`config.mk`:
```
export PLATFORM = ihp-sg13g2
export DESIGN_NAME = pa_ram_ctrl
export DESIGN_NICKNAME = d
export VERILOG_FILES = /design/src/rtl/pa_ram_ctrl.sv
export SDC_FILE = /design/constraint.sdc
export NUM_CORES = 1
export LEC_CHECK = 0
export ABC_AREA = 1
export BUFFER_PORTS_ARGS = -buffer_cell sg13g2_buf_1
export CAP_MARGIN = 10
export CORE_MARGIN = 17
export CORE_UTILIZATION = 45
export CTS_BUF_LIST = sg13g2_buf_8
export DETAILED_ROUTE_END_ITERATION = 8
export PLACE_DENSITY_LB_ADDON = 0.1
export SLEW_MARGIN = 20
export SYNTH_ARGS = -nofsm -noshare
export SYNTH_HDL_FRONTEND = slang
export SYNTH_SLANG_ARGS = --single-unit
```
`constraint.sdc`:
```
create_clock -name clk -period 3.8 [get_ports clk]
set_input_delay 0.76 -clock clk [delete_from_list [all_inputs] [get_ports clk]]
set_output_delay 0.76 -clock clk [all_outputs]
set_load 0.02 [all_outputs]
```
`src/rtl/pa_ram_ctrl.sv`:
```
// PA RAM controller: streams 32-bit weight words into PA RAM and reads 128-bit vectors back out.
// Optional range checking is enabled by defining PA_RAM_CTRL_BOUND_CHECK_EN.
module pa_ram_ctrl #(
  parameter int ADDR_WIDTH    = 13,
  parameter int DATA_WIDTH    = 8,
  parameter int CHANNEL_WIDTH = 16
) (
  input  logic                                clk,
  input  logic                                rst,
  input  logic                                start_load,
  input  logic [13:0]                         load_words,
  input  logic                                s_valid,
  output logic                                s_ready,
  input  logic [31:0]                         s_data,
  input  logic                                start_read,
  input  logic [10:0]                         rd_base,
  input  logic [11:0]                         rd_len,
  output logic                                m_valid,
  input  logic                                m_ready,
  output logic [DATA_WIDTH*CHANNEL_WIDTH-1:0] m_data,
  output logic [ADDR_WIDTH-1:0]               ram_addr,
  output logic                                ram_we,
  output logic [31:0]                         ram_wdata,
  input  logic [DATA_WIDTH*CHANNEL_WIDTH-1:0] ram_rdata,
  output logic                                busy,
  output logic                                done,
  output logic                                err
);

  typedef enum logic [2:0] {IDLE, LOAD, RD_ADDR, RD_DATA, RD_HOLD} state_t;

  state_t      state, next_state;
  logic [13:0] wr_cnt, words_q;
  logic [10:0] rd_ptr;
  logic [11:0] rd_left;
  logic        ld_bad, rd_bad, err_set;
  logic        beat, accept, fin;

`ifdef PA_RAM_CTRL_BOUND_CHECK_EN
  assign ld_bad  = (load_words == '0) || (load_words > 14'd8192);
  assign rd_bad  = (rd_len == '0) || (({2'b00, rd_base} + {1'b0, rd_len}) > 13'd2048);
  assign err_set = (state == IDLE) && (start_load ? ld_bad : (start_read && rd_bad));

  always_ff @(posedge clk or posedge rst) begin
    if (rst)          err <= 1'b0;
    else if (err_set) err <= 1'b1;
  end
`else
  assign ld_bad  = 1'b0;
  assign rd_bad  = 1'b0;
  assign err_set = 1'b0;
  assign err     = 1'b0;
`endif

  assign busy = (state != IDLE);

  always_ff @(posedge clk or posedge rst) begin
    if (rst) state <= IDLE;
    else     state <= next_state;
  end

  always_comb begin
    next_state = state;
    s_ready    = 1'b0;
    ram_we     = 1'b0;
    ram_addr   = '0;
    ram_wdata  = '0;
    beat       = 1'b0;
    accept     = 1'b0;
    fin        = 1'b0;
    case (state)
      IDLE: begin
        // Zero-length requests complete in place without touching the RAM.
        if (start_load) begin
          if (!ld_bad) begin
            if (load_words == '0) fin = 1'b1;
            else                  next_state = LOAD;
          end
        end else if (start_read && !rd_bad) begin
          if (rd_len == '0) fin = 1'b1;
          else              next_state = RD_ADDR;
        end
      end
      LOAD: begin
        s_ready   = 1'b1;
        ram_we    = s_valid;
        ram_addr  = ADDR_WIDTH'(wr_cnt);
        ram_wdata = s_data;
        if (s_valid) begin
          beat = 1'b1;
          if (wr_cnt == words_q - 14'd1) begin
            fin        = 1'b1;
            next_state = IDLE;
          end
        end
      end
      RD_ADDR: begin
        ram_addr   = ADDR_WIDTH'(rd_ptr);
        next_state = RD_DATA;
      end
      RD_DATA: begin
        ram_addr   = ADDR_WIDTH'(rd_ptr);
        next_state = RD_HOLD;
      end
      RD_HOLD: begin
        ram_addr = ADDR_WIDTH'(rd_ptr);
        if (m_ready) begin
          accept = 1'b1;
          if (rd_left == 12'd1) begin
            fin        = 1'b1;
            next_state = IDLE;
          end else begin
            next_state = RD_ADDR;
          end
        end
      end
      default: next_state = IDLE;
    endcase
  end

  always_ff @(posedge clk or posedge rst) begin
    if (rst) begin
      wr_cnt  <= '0;
      words_q <= '0;
      rd_ptr  <= '0;
      rd_left <= '0;
      m_data  <= '0;
      m_valid <= 1'b0;
      done    <= 1'b0;
    end else begin
      done <= fin;
      if (state == IDLE && start_load) begin
        wr_cnt  <= '0;
        words_q <= load_words;
      end else if (beat) begin
        wr_cnt <= wr_cnt + 14'd1;
      end
      if (state == IDLE && !start_load && start_read) begin
        rd_ptr  <= rd_base;
        rd_left <= rd_len;
      end else if (accept) begin
        rd_ptr  <= rd_ptr + 11'd1;
        rd_left <= rd_left - 12'd1;
      end
      if (state == RD_DATA) begin
        m_data  <= ram_rdata;
        m_valid <= 1'b1;
      end else if (accept) begin
        m_valid <= 1'b0;
      end
    end
  end

endmodule

```
`ihp-sg13g2_excerpts/config.mk`:
```
# From ihp-sg13g2/config.mk (excerpt)
# A value set with ?= is a default, which the design's own settings replace.
export DONT_USE_CELLS += \
sg13g2_lgcp_1 \
sg13g2_sighold \
sg13g2_slgcp_1 \
sg13g2_dfrbp_2
export CORE_MARGIN ?= 17.5
export PLACE_DENSITY ?= 0.65
export MIN_ROUTING_LAYER    ?= Metal2
export MAX_ROUTING_LAYER    ?= Metal5
```
`ihp-sg13g2_excerpts/tech.lef`:
```
# From ihp-sg13g2/lef/sg13g2_tech.lef (excerpt)
LAYER Metal2
  TYPE ROUTING ;
  DIRECTION VERTICAL ;
  PITCH 0.48 ;
  WIDTH 0.20 ;
END Metal2
LAYER Metal3
  TYPE ROUTING ;
  DIRECTION HORIZONTAL ;
  PITCH 0.42 ;
  WIDTH 0.20 ;
END Metal3
LAYER Metal4
  TYPE ROUTING ;
  DIRECTION VERTICAL ;
  PITCH 0.48 ;
  WIDTH 0.20 ;
END Metal4
LAYER Metal5
  TYPE ROUTING ;
  DIRECTION HORIZONTAL ;
  PITCH 0.42 ;
  WIDTH 0.20 ;
END Metal5
# From ihp-sg13g2/lef/sg13g2_stdcell.lef (excerpt)
SITE CoreSite
  CLASS CORE ;
  SIZE 0.48 BY 3.78 ;
END CoreSite
```
`ihp-sg13g2_excerpts/setRC.tcl`:
```
# From ihp-sg13g2/setRC.tcl (excerpt)
# kohm/um and pF/um, for estimates until the routed wires are extracted.
set_layer_rc -layer Metal2 -resistance 2.53519E-03 -capacitance 1.69121E-04
set_layer_rc -layer Metal3 -resistance 1.54329E-03 -capacitance 1.82832E-04
set_layer_rc -layer Metal4 -resistance 6.31424E-04 -capacitance 1.66454E-04
set_layer_rc -layer Metal5 -resistance 6.84051E-04 -capacitance 8.57431E-05
set_wire_rc -signal -resistance 2.07259E-03 -capacitance 1.73072E-04
set_wire_rc -clock -resistance 2.48603E-03 -capacitance 1.44812E-04
```
`ihp-sg13g2_excerpts/cells.lib`:
```
/* Excerpt of the cell library that the flow read, with its values unchanged. Cells: for some kinds
   of gate, the type with the most total area after synthesis of the first run. Some cells of the
   worst setup path after synthesis of the first run are included. Delay tables are given for some
   arcs of that path, cut to the rows and columns near its slews and loads. Other cells, attributes
   and tables are omitted. */
/* ihp-sg13g2/lib/sg13g2_stdcell_typ_1p20V_25C.lib */
library (sg13g2_stdcell_typ_1p20V_25C) {
  delay_model : table_lookup;
  capacitive_load_unit (1,pf);
  leakage_power_unit : "1pW";
  time_unit : "1ns";
  voltage_unit : "1V";
  nom_temperature : 25;
  nom_voltage : 1.2;
  operating_conditions (sg13g2_stdcell_typ_1p20V_25C) {
    process : 1;
    temperature : 25;
    voltage : 1.2;
  }
  lu_table_template (TIMING_DELAY_7x7ds1) {
    variable_1 : input_net_transition;
    variable_2 : total_output_net_capacitance;
  }
  cell (sg13g2_dfrbpq_1) {
    area : 48.9888;
    cell_leakage_power : 510.516;
    pin (Q) {
      direction : "output";
      function : "IQ";
    }
    pin (CLK) {
      direction : "input";
      capacitance : 0.00276968;
      rise_capacitance : 0.00296935;
      fall_capacitance : 0.00253673;
    }
    pin (D) {
      direction : "input";
      capacitance : 0.00141962;
      rise_capacitance : 0.00140953;
      fall_capacitance : 0.00142972;
    }
    pin (RESET_B) {
      direction : "input";
      capacitance : 0.00508666;
      rise_capacitance : 0.00509659;
      fall_capacitance : 0.00507838;
    }
    ff (IQ,IQN) {
      clear : "RESET_B'";
      clocked_on : "CLK";
      next_state : "D";
    }
  }
  cell (sg13g2_inv_1) {
    area : 5.4432;
    cell_leakage_power : 63.0032;
    pin (Y) {
      direction : "output";
      function : "!(A)";
      timing () {
        related_pin : "A";
        timing_sense : negative_unate;
        timing_type : combinational;
        cell_rise (TIMING_DELAY_7x7ds1) {
          index_1 ("0.0186, 0.0966");
          index_2 ("0.0234, 0.039, 0.0648");
          values ( \
            "0.0848969, 0.128137, 0.199515", \
            "0.127379, 0.172342, 0.243951" \
          );
        }
      }
    }
    pin (A) {
      direction : "input";
      capacitance : 0.00286745;
      rise_capacitance : 0.0029192;
      fall_capacitance : 0.00281571;
    }
  }
  cell (sg13g2_mux2_1) {
    area : 18.144;
    cell_leakage_power : 246.339;
    pin (X) {
      direction : "output";
      function : "(!S*A0)+(S*A1)";
    }
    pin (A0) {
      direction : "input";
      capacitance : 0.00278055;
      rise_capacitance : 0.00282301;
      fall_capacitance : 0.00273808;
    }
    pin (A1) {
      direction : "input";
      capacitance : 0.00288461;
      rise_capacitance : 0.0029269;
      fall_capacitance : 0.00284232;
    }
    pin (S) {
      direction : "input";
      capacitance : 0.00505031;
      rise_capacitance : 0.00509659;
      fall_capacitance : 0.00500403;
    }
  }
  cell (sg13g2_nand2_1) {
    area : 7.2576;
    cell_leakage_power : 81.2456;
    pin (Y) {
      direction : "output";
      function : "!(A*B)";
    }
    pin (A) {
      direction : "input";
      capacitance : 0.00288593;
      rise_capacitance : 0.00292764;
      fall_capacitance : 0.00284422;
    }
    pin (B) {
      direction : "input";
      capacitance : 0.00297812;
      rise_capacitance : 0.00309603;
      fall_capacitance : 0.0028602;
    }
  }
  cell (sg13g2_nand2_2) {
    area : 10.8864;
    pin (Y) {
      direction : "output";
      function : "!(A*B)";
      timing () {
        related_pin : "B";
        timing_sense : negative_unate;
        timing_type : combinational;
        cell_fall (TIMING_DELAY_7x7ds1) {
          index_1 ("0.0186, 0.0966");
          index_2 ("0.001, 0.0468");
          values ( \
            "0.0335398, 0.133185", \
            "0.0573555, 0.170153" \
          );
        }
      }
    }
    pin (A) {
      direction : "input";
      capacitance : 0.00559162;
      rise_capacitance : 0.00568422;
      fall_capacitance : 0.00549903;
    }
    pin (B) {
      direction : "input";
      capacitance : 0.00571313;
      rise_capacitance : 0.00595231;
      fall_capacitance : 0.00547395;
    }
  }
  cell (sg13g2_o21ai_1) {
    area : 9.072;
    cell_leakage_power : 126.64;
    pin (Y) {
      direction : "output";
      function : "!((A1+A2)*B1)";
    }
    pin (A1) {
      direction : "input";
      capacitance : 0.00337155;
      rise_capacitance : 0.00346418;
      fall_capacitance : 0.00327892;
    }
    pin (A2) {
      direction : "input";
      capacitance : 0.0033406;
      rise_capacitance : 0.00352754;
      fall_capacitance : 0.00315366;
    }
    pin (B1) {
      direction : "input";
      capacitance : 0.00320963;
      rise_capacitance : 0.00329962;
      fall_capacitance : 0.00311964;
    }
  }
}
```
; ---- After elaboration in Yosys (flattened, before gate mapping)
; Index checks and enable logic that the tools add are counted.
[op_classes]
n_addsub = 4
n_eq_ne = 12
mux = 34
n_reduce_logical = 13
[op_table]
columns = op, n
row1 = two-way mux 32 bit, 1
row2 = two-way mux 14 bit, 2
row3 = one-hot mux 13 bit (2 select lines), 1
row4 = two-way mux 12 bit, 2
row5 = two-way mux 11 bit, 2
row6 = two-way mux 3 bit, 7
row7 = two-way mux 1 bit, 16
row8 = one-hot mux 3 bit (5 select lines), 1
row9 = "adder 14 x 1 -> 14 bit, second input constant", 1
row10 = == test 14 bit, 1
row11 = logical NOT 14 bit, 1
row12 = "subtractor 14 x 1 -> 14 bit, second input constant", 1
row13 = "== test 12 x 1 -> 1 bit, second input constant", 1
row14 = logical NOT 12 bit, 1
row15 = "subtractor 12 x 1 -> 12 bit, second input constant", 1
row16 = "adder 11 x 1 -> 11 bit, second input constant", 1
row17 = "!= test 3 bit, second input constant", 3
row18 = "== test 3 x 2 -> 1 bit, second input constant", 2
row19 = "!= test 2 bit, second input constant", 3
row20 = AND reduction 6 bit, 1
row21 = nonzero test 2 bit, 3
row22 = "== test 3 x 1 -> 1 bit, second input constant", 1
row23 = "== test 3 bit, second input constant", 1
row24 = logical AND 1 bit, 3
row25 = 6 further kinds, 6
[word_totals]
ff_bits = 184
inputBits = 203
out_inout_bits = 179
elab_cells = 71

; ---- Longest topological paths before layout
; Gate-level depths: netlist of the first run.
[depth]
word_depth = 5
mapped_depth = 17
ltp_nobuf = 17

; ---- Worst setup path before layout of the first run
; OpenSTA, ideal clock, no wires.
[synth_timing]
kind = input -> output
startpoint = input port s_valid
endpoint = output port ram_we
arrival_ns = 0.961
t_required_ns = 3.040
setup_slack_ns = 2.079
cell_stages = 2
path_buffers = 0
path_cell_list = nand2_2 -> inv_1
[synth_via]
elab_chain_cells = 1
[synth_lines]
columns = item, line
row1 = "start, declared", 12  ; input logic s_valid,
row2 = two-way mux 1 bit, 71  ; case (state)
row3 = "end, declared", 22  ; output logic ram_we,
; Every way passes these cells.

; ---- Worst setup path after layout of the first run
[layout_timing]
startpoint = register state[2]
endpoint = output port ram_wdata[24]
[layout_via]
elab_chain_cells = 2
[layout_lines]
columns = item, line
row1 = "start, declared", 32  ; state_t state, next_state;
row2 = "start signal, assigned", 59  ; else state <= next_state;
row3 = == test 3 x 1 -> 1 bit, 71
row4 = two-way mux 32 bit, 71
row5 = "end, declared", 23  ; output logic [31:0] ram_wdata,
; Every way passes these cells.

; ---- Use of the excerpt's cells after synthesis of the first run
[synth_cell_usage]
columns = cell, n, area_um2
row1 = dfrbpq_1, 184, 9013.9
row2 = mux2_1, 129, 2340.6
row3 = nand2_1, 87, 631.4
row4 = inv_1, 79, 430.0
row5 = o21ai_1, 46, 417.3
row6 = nand2_2, 12, 130.6
row7 = types not in the excerpt (23), 236, 2138.7
row8 = all cells, 773, 15102.6

; ---- Slew, load and delay along the worst setup path after synthesis of the first run
; OpenSTA, ideal clock, no wires.
[synth_launch]
kind = input -> output
input_arrival_ns = 0.7600
[synth_arcs]
columns = cell, pins, edge_in_out, in_slew_ns, fanout, output_load_pF, cell_delay_ns
row1 = nand2_2, B -> Y, rise -> fall, 0.0000, 6, 0.0182, 0.0640
row2 = inv_1, A -> Y, fall -> rise, 0.0833, 4, 0.0292, 0.1367
[synth_capture]
arrival_ns = 0.9608
t_required_ns = 3.0400
setup_slack_ns = 2.0792

==> out/results.ini, run 1 <==
[status]
outcome=finished with violations
violations=fanout limit

[final_layout]
area_delta_synth_final_pct=28.1
finalNetCount=1446
final_core_util_pct=59.5
drive_gt1_share_pct=5.36
fill_cells=1715
final_cell_mix=buf_1, dfrbpq_1, mux2_1
final_common_cell=buf_1
num_antenna_cells=0

[critical_path]
worstSetupEndpointType=output port
start_kind=register
critPathKind=register to output port
r2r-end=state[1]$_DFFE_PP0P_
r2r_setup_slack_ns=2.06
cp_max_fo=8
crit_arrival_ns=1.47
required_ns=3.04
r2r_cells=13
r2r-start=words_q[1]$_DFFE_PP0P_

[pwr]
power_frac_seq_pct=51.5
power.total_mw=8.07
leakagePower_nw=942
p_int_mw=5.78
clkPwrFrac_pct=18.6
p_per_area_nw_per_um2=417
p_sw_mw=2.28
switching_share_pct=28.3
ir_drop_v=0.00412
comb_power_share_pct=29.8

[timing]
period_minus_slack_ns=2.23
holdWs_ns=0.301
worst_clock_skew_ns=0.00491
relSlewSlack_pct=86.2
clock.fmax_ghz=0.448
drv_fanout=1
hold_viol_final=0
rsz0062_at_grt=false
tightestPinTransition_ns=0.347
setup_violations=0
final_max_slew_viol_count=0
finalCritPeriodShare_pct=58.8
finalSetupTns_ns=0

[clock_tree]
cts_setup_buffers=0
clock-sinks=184
clkTransAtPathRegs_ns=0.03
tritoncts=built
clk_path_buf_depth=3
h-tree-depth=5
cts_resized=0
cts_root_buf=buf_8
cts_inserted_buffers=49
clkLatencyLatePin_ns=0.30
cts_hold_buf=0

[placement]
port_buffers=380
dp_hpwl_um=30200
gp_congestion=0.655

[detailed_routing]
via_per_inst=5.60
wire_per_inst_um=29.0
ant_nets=0
firstDrtPassIters=4
route.detailed.drc=0
vias=6993
drt-total-wl_um=36200
drt_iter0_markers=312

[logic_synthesis]
synthSimpleGateAreaFrac_pct=13.9
synthMuxAreaShare_pct=15.5
syn_area_per_cell_sq_um=19.5
yosysSeqAreaShare_pct=59.7
synthCells=773
netlist_area_sq_um=15100
yosys_register_bits=184
synth_compound_area_share_pct=5.50
synth_comb_area_leader=multiplexers
ys_types=29
yosys.area_share.xor_xnor_pct=0.961
yosys_warnings=1
synth_ff_type=dfrbpq_1
synth_nets=976

[global_routing]
overflow=0
grt_use_total_pct=10.2
grt_start_max_net_pins=17
grt_pass1_wl_um=55500
grt_pass1_vias=7698
antenna_found_initial=0

[floorplan]
start_util_pct=46.5
core_region_area_sq_um=32500
std_cell_rows=47
pin_count=382
fp.dieH_um=217
die_area_sq_um=47200
well_tap_count=0
die_w_um=217

[min_path]
holdPathStages=1
worstHoldEndpoint=wr_cnt[9]$_DFFE_PP0P_
hold_start=wr_cnt[9]$_DFFE_PP0P_
hold_class=register to register

[flow_run]
cap_violations=0

## per-stage QoR
| step | setup WS, ns | instance area [sq um] | cells |
|---|---|---|---|
| 3_5_place_dp | 1.77 | 18100 | 1192 |
| 5_1_grt | 1.39 | 19300 | 1249 |
| 3_3_place_gp | 1.81 | 18100 | 1192 |
| 6_report | 1.57 | 19300 | 1249 |
| 4_1_cts | 1.54 | 19300 | 1249 |
| 2_1_floorplan | 1.24 | 15100 | 773 |
## sequential cells by signal, summed over array words and instances (netlist names)
signal	count
rd_ptr	11
done	1
state	3
words_q	14
wr_cnt	14
m_data	128
rd_left	12
m_valid	1
## cell families after synthesis
family	after synthesis
and+or+nand+nor	249
DFF	184
muxes	129
buffers and inverters	112
AOI/OAI and AO/OA	88
xor gates and xnor gates	10
other	1
## layout make-up
class                           instances  area [sq um]  area share (%)
Sequential cell                       184          9010            46.6
Inverter                               80           439            2.27
Clock buffer                           49          1160            5.97
Clock inverter                          8          43.5           0.225
Multi-Input combinational cell        476          5410            28.0
Tie cell                                1          7.26          0.0375
Timing Repair Buffer                  451          3270            16.9
## Yosys cell counts (all sizes together) (2+ instances only)
master | count | area [sq um]
buf | 32 | 232
nand3 | 17 | 154
mux2 | 129 | 2340
nor3 | 23 | 223
a21oi | 28 | 254
o21ai | 46 | 417
a221oi | 2 | 29.0
nor2b | 36 | 330
xnor2 | 9 | 131
a22oi | 12 | 130
nand2b | 2 | 18.1
inv | 80 | 437
nand2 | 99 | 762
nor2 | 52 | 381
dfrbpq | 184 | 9010
nor4 | 9 | 98.0
nand4 | 6 | 65.3
## power by group through the flow
stage	Sequential, mW	Clock [mW]	Combinational, mW
6_report	4.16	1.50	2.41
5_1_grt	4.23	1.60	2.63
4_1_cts	4.16	1.52	2.43
3_5_place_dp	4.18	0	2.41
3_3_place_gp	4.17	0	2.41
2_1_floorplan	4.52	0	1.18
## per-layer routing
| layer | vias to the layer above | part of all wire, % | wire [um] | global-route usage, % |
|---|---|---|---|---|
| Metal4 | 0 | 1.1 | 385 | 0 |
| Metal2 | 3232 | 48 | 17200 | 22.7 |
| Metal5 | - | 0 | 0 | 0 |
| Metal1 | 3683 | - | - | - |
| Metal3 | 78 | 51 | 18600 | 18.5 |
## how the worst max path moves through the flow
stage | slack (ns) | end | depth (start not counted) | startpoint
floorplan | 1.24 | done$_DFF_PP0_ | 1 | rst
CTS | 1.54 | ram_wdata[24] | 8 | state[2]$_DFFE_PP0P_
finish | 1.57 | ram_wdata[24] | 8 | state[2]$_DFFE_PP0P_
global placement | 1.81 | rd_ptr[6]$_DFFE_PP0P_ | 9 | start_load
detailed placement | 1.77 | rd_ptr[7]$_DFFE_PP0P_ | 9 | start_load
global route | 1.39 | ram_wdata[8] | 8 | state[2]$_DFFE_PP0P_
## worst max-delay path: stages, from the launching register on
cell      delay (ns)
dfrbpq_1        0.18
nor2_1          0.10
nand2_1         0.09
buf_1           0.16
buf_1           0.15
buf_1           0.15
buf_1           0.13
nor2b_1         0.07
buf_1           0.14
Note: power is estimated with default switching activity, not from simulation.
==> run 2, diff against run 1 <==
==> constraint.sdc (replaced) <==
create_clock -name clk -period 1.9 [get_ports clk]
set_input_delay 0.38 -clock clk [delete_from_list [all_inputs] [get_ports clk]]
set_output_delay 0.38 -clock clk [all_outputs]
set_load 0.02 [all_outputs]
==> out/results.ini, run 2 (synthesis gave the netlist of run 1 again) <==
[global_routing]
antenna_found_initial=0  ; unchanged
grt_pass1_wl_um=55400  ; was 55500 um
grt_use_total_pct=10.3  ; was 10.2%
grt_pass1_vias=7611  ; was 7698
overflow=0  ; unchanged
grt_start_max_net_pins=17  ; unchanged

[clock_tree]
cts_root_buf=buf_8  ; unchanged
clock-sinks=184  ; unchanged
clk_path_buf_depth=3  ; unchanged
tritoncts=built  ; unchanged
h-tree-depth=5  ; unchanged
cts_inserted_buffers=49  ; unchanged
clkTransAtPathRegs_ns=0.03  ; about the same
clkLatencyLatePin_ns=0.30  ; about the same

[pwr]
p_sw_mw=4.58  ; was 2.28 mW
ir_drop_v=0.00891  ; was 0.00412 V
p_int_mw=11.6  ; was 5.78 mW
switching_share_pct=28.3  ; about the same
comb_power_share_pct=30.0  ; was 29.8%
power_frac_seq_pct=51.4  ; was 51.5%
leakagePower_nw=935  ; was 942 nW
clkPwrFrac_pct=18.6  ; about the same
p_per_area_nw_per_um2=830  ; was 417 nW/um^2

[final_layout]
final_area_sq_um=19500  ; was 19300 sq um
fin_cells=1264  ; was 1249
drive_gt1_share_pct=6.17  ; was 5.36%
num_antenna_cells=0  ; unchanged
finalNetCount=1461  ; was 1446
final_common_cell=buf_1  ; unchanged
final_cell_mix=buf_1, dfrbpq_1, mux2_1  ; unchanged
largest_register_ffs=128  ; unchanged
reg.largest.list=m_data: 128 flops, words_q: 14 flops, wr_cnt: 14 flops  ; unchanged
registers.top_by_ff_count=m_data  ; unchanged
area_delta_synth_final_pct=29.0  ; was 28.1%

[detailed_routing]
route.detailed.drc=0  ; unchanged
ant_nets=0  ; unchanged
vias=7016  ; was 6993
drt-total-wl_um=37000  ; was 36200 um
via_per_inst=5.55  ; was 5.60
drt_iter0_markers=241  ; was 312
firstDrtPassIters=4  ; unchanged
wire_per_inst_um=29.3  ; was 29.0 um

[timing]
relSlewSlack_pct=84.6  ; was 86.2%
worst_clock_skew_ns=0.00586  ; was 0.00491 ns
setup_violations=0  ; unchanged
fin_ws_ns=0.158  ; was 1.57 ns
tightestPinTransition_ns=0.387  ; was 0.347 ns
finalCritPeriodShare_pct=91.7
hold_viol_final=0  ; unchanged
clock.fmax_ghz=0.574
period_minus_slack_ns=1.74
drv_fanout=1  ; unchanged
finalSetupTns_ns=0  ; unchanged
final_max_slew_viol_count=0  ; unchanged
rsz0062_at_grt=false  ; unchanged

[placement]
dp_worst_setup_slack_ns=0.257  ; was 1.77 ns
dp_hpwl_um=30700  ; was 30200 um
place_area_sq_um=18300  ; was 18100 sq um
placed_cells=1205  ; was 1192
gp_congestion=0.632  ; was 0.655
port_buffers=380  ; unchanged

[status]
outcome=finished with violations  ; unchanged
violations=fanout limit  ; unchanged

[floorplan]
core_region_area_sq_um=32500  ; unchanged
die_area_sq_um=47200  ; unchanged
fp.dieH_um=217  ; unchanged
start_util_pct=46.5  ; unchanged
well_tap_count=0  ; unchanged
pin_count=382  ; unchanged
std_cell_rows=47  ; unchanged
die_w_um=217  ; unchanged

[critical_path]
required_ns=1.52  ; was 3.04 ns
critPathKind=register to output port  ; unchanged
worstSetupEndpointType=output port  ; unchanged
crit_arrival_ns=1.36  ; was 1.47 ns
cp_max_fo=8  ; unchanged
start_kind=register  ; unchanged

[flow_run]
cap_violations=0  ; unchanged

[min_path]
hold_class=input port to register  ; was register to register

run 2: changes by cell type in the layout (fill, tap and decap cells not counted), sizes merged:
cell | previous run | this run
buf | 500 | 515
run 2: final timing paths:
path | start | to | slack (ns) | depth (start not counted)
min in group asynchronous | rst | m_data[90]$_DFFE_PP0P_ | 0.49 | 3
setup / recovery | state[2]$_DFFE_PP0P_ | ram_wdata[10] | 0.16 | 7
max in group asynchronous | rst | m_data[44]$_DFFE_PP0P_ | 1.01 | 5
setup reg to reg | words_q[1]$_DFFE_PP0P_ | state[1]$_DFFE_PP0P_ | 0.25 | 15
hold reg to reg | m_valid$_DFFE_PP0P_ | m_valid$_DFFE_PP0P_ | 0.30 | 2
hold / removal | rd_base[9] | rd_ptr[9]$_DFFE_PP0P_ | 0.25 | 3
run 2: power groups by stage:
stage / sequential, mW / clock (mW) / combinational, mW
after global placement: 8.32 / 0 / 4.88
after floorplan: 9.03 / 0 / 2.36
after detailed placement: 8.37 / 0 / 4.86
final: 8.32 / 3.00 / 4.85
after global routing: 8.45 / 3.19 / 5.29
after CTS: 8.32 / 3.04 / 4.91
run 2: final cells by class:
| class | count | area (sq um) |
|---|---|---|
| Multi-Input combinational cell | 476 | 5410 |
| Tie cell | 1 | 7.26 |
| Clock inverter | 8 | 43.5 |
| Sequential cell | 184 | 9010 |
| Timing Repair Buffer | 466 | 3410 |
| Fill cell | 1699 | 13000 |
| Clock buffer | 49 | 1160 |
| Inverter | 80 | 443 |
run 2: through the flow:
step | hold slack (ns) | power, mW | utilization [%]
finish | 0.245 | 16.2 | 60.0
global placement | 0.293 | 13.2 | 56.2
detailed placement | 0.293 | 13.2 | 56.2
global route | 0.225 | 16.9 | 60.0
CTS | 0.218 | 16.3 | 59.9
floorplan | 0.275 | 11.4 | -
run 2: repair_timing:
item	CTS	global route
endpoints found under the hold margin	0	0
setup buffers	0	2
hold buffers	0	0
resized for setup	0	3
endpoints found under the setup margin	0	20
run 2: per-layer routing:
metal	vias to the layer above	share of wire [%]	wire length [um]	global-route usage, %
Metal1	3703	-	-	-
Metal2	3250	50	18500	23.9
Metal3	63	49	18100	17.8
Metal4	0	1.1	411	0
Metal5	-	0	0	0
run 2: critical path: stages, from the launching register on:
cell,delay (ns)
dfrbpq_1,0.19
nor2_1,0.10
nand2_1,0.12
buf_2,0.14
buf_1,0.14
buf_2,0.14
nor2b_1,0.08
buf_1,0.14
==> run 3, diff against run 2 <==
--- a/config.mk
+++ b/config.mk
@@ -7,9 +7,9 @@
 export LEC_CHECK = 0
 export ABC_AREA = 1
 export BUFFER_PORTS_ARGS = -buffer_cell sg13g2_buf_1
-export CAP_MARGIN = 10
+export CAP_MARGIN = 20
 export CORE_MARGIN = 17
-export CORE_UTILIZATION = 45
+export CORE_UTILIZATION = 50
 export CTS_BUF_LIST = sg13g2_buf_8
 export DETAILED_ROUTE_END_ITERATION = 8
 export PLACE_DENSITY_LB_ADDON = 0.1
==> constraint.sdc (replaced) <==
create_clock -name clk -period 2 [get_ports clk]
set_input_delay 0.4 -clock clk [delete_from_list [all_inputs] [get_ports clk]]
set_output_delay 0.4 -clock clk [all_outputs]
set_load 0.02 [all_outputs]
==> out/results.ini, run 3 (synthesis gave the netlist of run 1 again) <==
[timing]
relSlewSlack_pct=86.6  ; was 84.6%
tightestPinTransition_ns=0.337  ; was 0.387 ns
drv_fanout=1  ; unchanged
holdWs_ns=0.267  ; was 0.245 ns
rsz0062_at_grt=false  ; unchanged
finalSetupTns_ns=0  ; unchanged
setup_violations=0  ; unchanged
worst_clock_skew_ns=0.00560  ; was 0.00586 ns
hold_viol_final=0  ; unchanged
clock.fmax_ghz=0.553
period_minus_slack_ns=1.81
fin_ws_ns=0.193  ; was 0.158 ns
finalCritPeriodShare_pct=90.4
final_max_slew_viol_count=0  ; unchanged

[detailed_routing]
via_per_inst=5.59  ; was 5.55
metal2_length_um=18200  ; was 18500 um
vias=7038  ; was 7016
dr_wl_metal3_um=17800  ; was 18100 um
ant_nets=0  ; unchanged
drt_iter0_markers=275  ; was 241
wire_per_inst_um=29.2  ; was 29.3 um
drt-total-wl_um=36700  ; was 37000 um
firstDrtPassIters=4  ; unchanged
routed-wl-metal4_um=656  ; was 411 um
route.detailed.drc=0  ; unchanged

[pwr]
leakagePower_nw=746  ; was 935 nW
power_frac_seq_pct=51.4  ; about the same
ir_drop_v=0.00736  ; was 0.00891 V
power.total_mw=15.4  ; was 16.2 mW
switching_share_pct=28.4  ; was 28.3%
clkPwrFrac_pct=18.4  ; was 18.6%
p_int_mw=11.0  ; was 11.6 mW
p_sw_mw=4.35  ; was 4.58 mW
p_per_area_nw_per_um2=790  ; was 830 nW/um^2
comb_power_share_pct=30.2  ; was 30.0%

[global_routing]
grt_start_max_net_pins=17  ; unchanged
grt_use_total_pct=11.0  ; was 10.3%
antenna_found_initial=0  ; unchanged
overflow=0  ; unchanged
grt_pass1_vias=7551  ; was 7611
grt_pass1_wl_um=53700  ; was 55400 um

[placement]
place_area_sq_um=18200  ; was 18300 sq um
gp_congestion=0.690  ; was 0.632
placed_cells=1202  ; was 1205
dp_worst_setup_slack_ns=0.351  ; was 0.257 ns
port_buffers=380  ; unchanged
dp_hpwl_um=30700  ; about the same

[critical_path]
critPathTopFamily=buffers and inverters  ; unchanged
worstSetupEndpointType=output port  ; unchanged
required_ns=1.60  ; was 1.52 ns
r2r_setup_slack_ns=0.32  ; was 0.25 ns
critPathKind=register to output port  ; unchanged
path_cells=nor2_1 > nand2_1 > buf_2 > buf_1 > buf_1 > nor2b_1 > buf_1  ; was nor2_1 > nand2_1 > buf_2 > buf_1 > buf_2 > nor2b_1 > buf_1
start_kind=register  ; unchanged
critPathMostFrequentCell=buf_1
crit_arrival_ns=1.41  ; was 1.36 ns
cp_max_fo=8  ; unchanged
crit_buf_inv=4  ; unchanged
critical_path.max_stage_delay_ns=0.18  ; was 0.19 ns
cpMaxStageDelayCell=dfrbpq_1  ; unchanged

[floorplan]
start_util_pct=51.2  ; was 46.5%
std_cell_rows=45  ; was 47
die_w_um=208  ; was 217 um
fp.dieH_um=208  ; was 217 um
die_area_sq_um=43200  ; was 47200 sq um
pin_count=382  ; unchanged
core_region_area_sq_um=29500  ; was 32500 sq um
well_tap_count=0  ; unchanged

[final_layout]
final_common_cell=buf_1  ; unchanged
num_antenna_cells=0  ; unchanged
reg.largest.list=m_data: 128 flops, words_q: 14 flops, wr_cnt: 14 flops  ; unchanged
drive_gt1_share_pct=5.72  ; was 6.17%
final_cell_mix=buf_1, dfrbpq_1, mux2_1  ; unchanged
fin_cells=1259  ; was 1264
finalNetCount=1456  ; was 1461
area_delta_synth_final_pct=28.7  ; was 29.0%
registers.top_by_ff_count=m_data  ; unchanged
final_core_util_pct=65.9  ; was 60.0%
largest_register_ffs=128  ; unchanged
final_area_sq_um=19400  ; was 19500 sq um

[min_path]
hold_class=input port to register  ; unchanged

[clock_tree]
h-tree-depth=5  ; unchanged
clkLatencyLatePin_ns=0.30  ; about the same
clkTransAtPathRegs_ns=0.03  ; about the same
clk_path_buf_depth=3  ; unchanged
tritoncts=built  ; unchanged
cts_inserted_buffers=49  ; unchanged
cts_root_buf=buf_8  ; unchanged
clock-sinks=184  ; unchanged

[status]
outcome=finished with violations  ; unchanged
violations=fanout limit  ; unchanged

[flow_run]
cap_violations=0  ; unchanged

## run 3: worst min-delay path, stage by stage
cell and delay, ns:
buf_1 0.05, nand2_1 0.04, a22oi_1 0.05
## run 3: layout make-up
cell class / count / area [sq um]
Fill cell: 1464 / 10000
Sequential cell: 184 / 9010
Multi-Input combinational cell: 476 / 5410
Timing Repair Buffer: 461 / 3350
Clock buffer: 49 / 1160
Inverter: 80 / 443
Clock inverter: 8 / 43.5
Tie cell: 1 / 7.26
## run 3: power groups by stage
stage,registers [mW],clock network (mW),logic (mW)
after floorplan,8.58,0,2.24
after global placement,7.88,0,4.62
after detailed placement,7.94,0,4.62
after CTS,7.90,2.87,4.68
after global routing,8.03,3.02,5.02
final,7.89,2.83,4.63
## run 3: routing by layer
layer	global-route usage (%)	part of all wire [%]
Metal5	0	0
Metal3	18.8	49
Metal2	25.8	50
Metal4	0.0206	1.8
## run 3: worst paths after layout
path                                             start  cells past startpoint                     end
worst min-delay path                        rd_base[4]                      3   rd_ptr[4]$_DFFE_PP0P_
worst max register to register  words_q[1]$_DFFE_PP0P_                     13    state[1]$_DFFE_PP0P_
worst max-delay path              state[2]$_DFFE_PP0P_                      7           ram_wdata[15]
max in group asynchronous                          rst                      5  m_data[94]$_DFFE_PP0P_
worst min register to register     m_valid$_DFFE_PP0P_                      2     m_valid$_DFFE_PP0P_
min in group asynchronous                          rst                      3  m_data[18]$_DFFE_PP0P_
## run 3: timing repair
item | CTS | global route
setup buffers | 0 | 0
hold buffers | 0 | 0
resized for setup | 0 | 1
setup endpoints to repair | 0 | 13
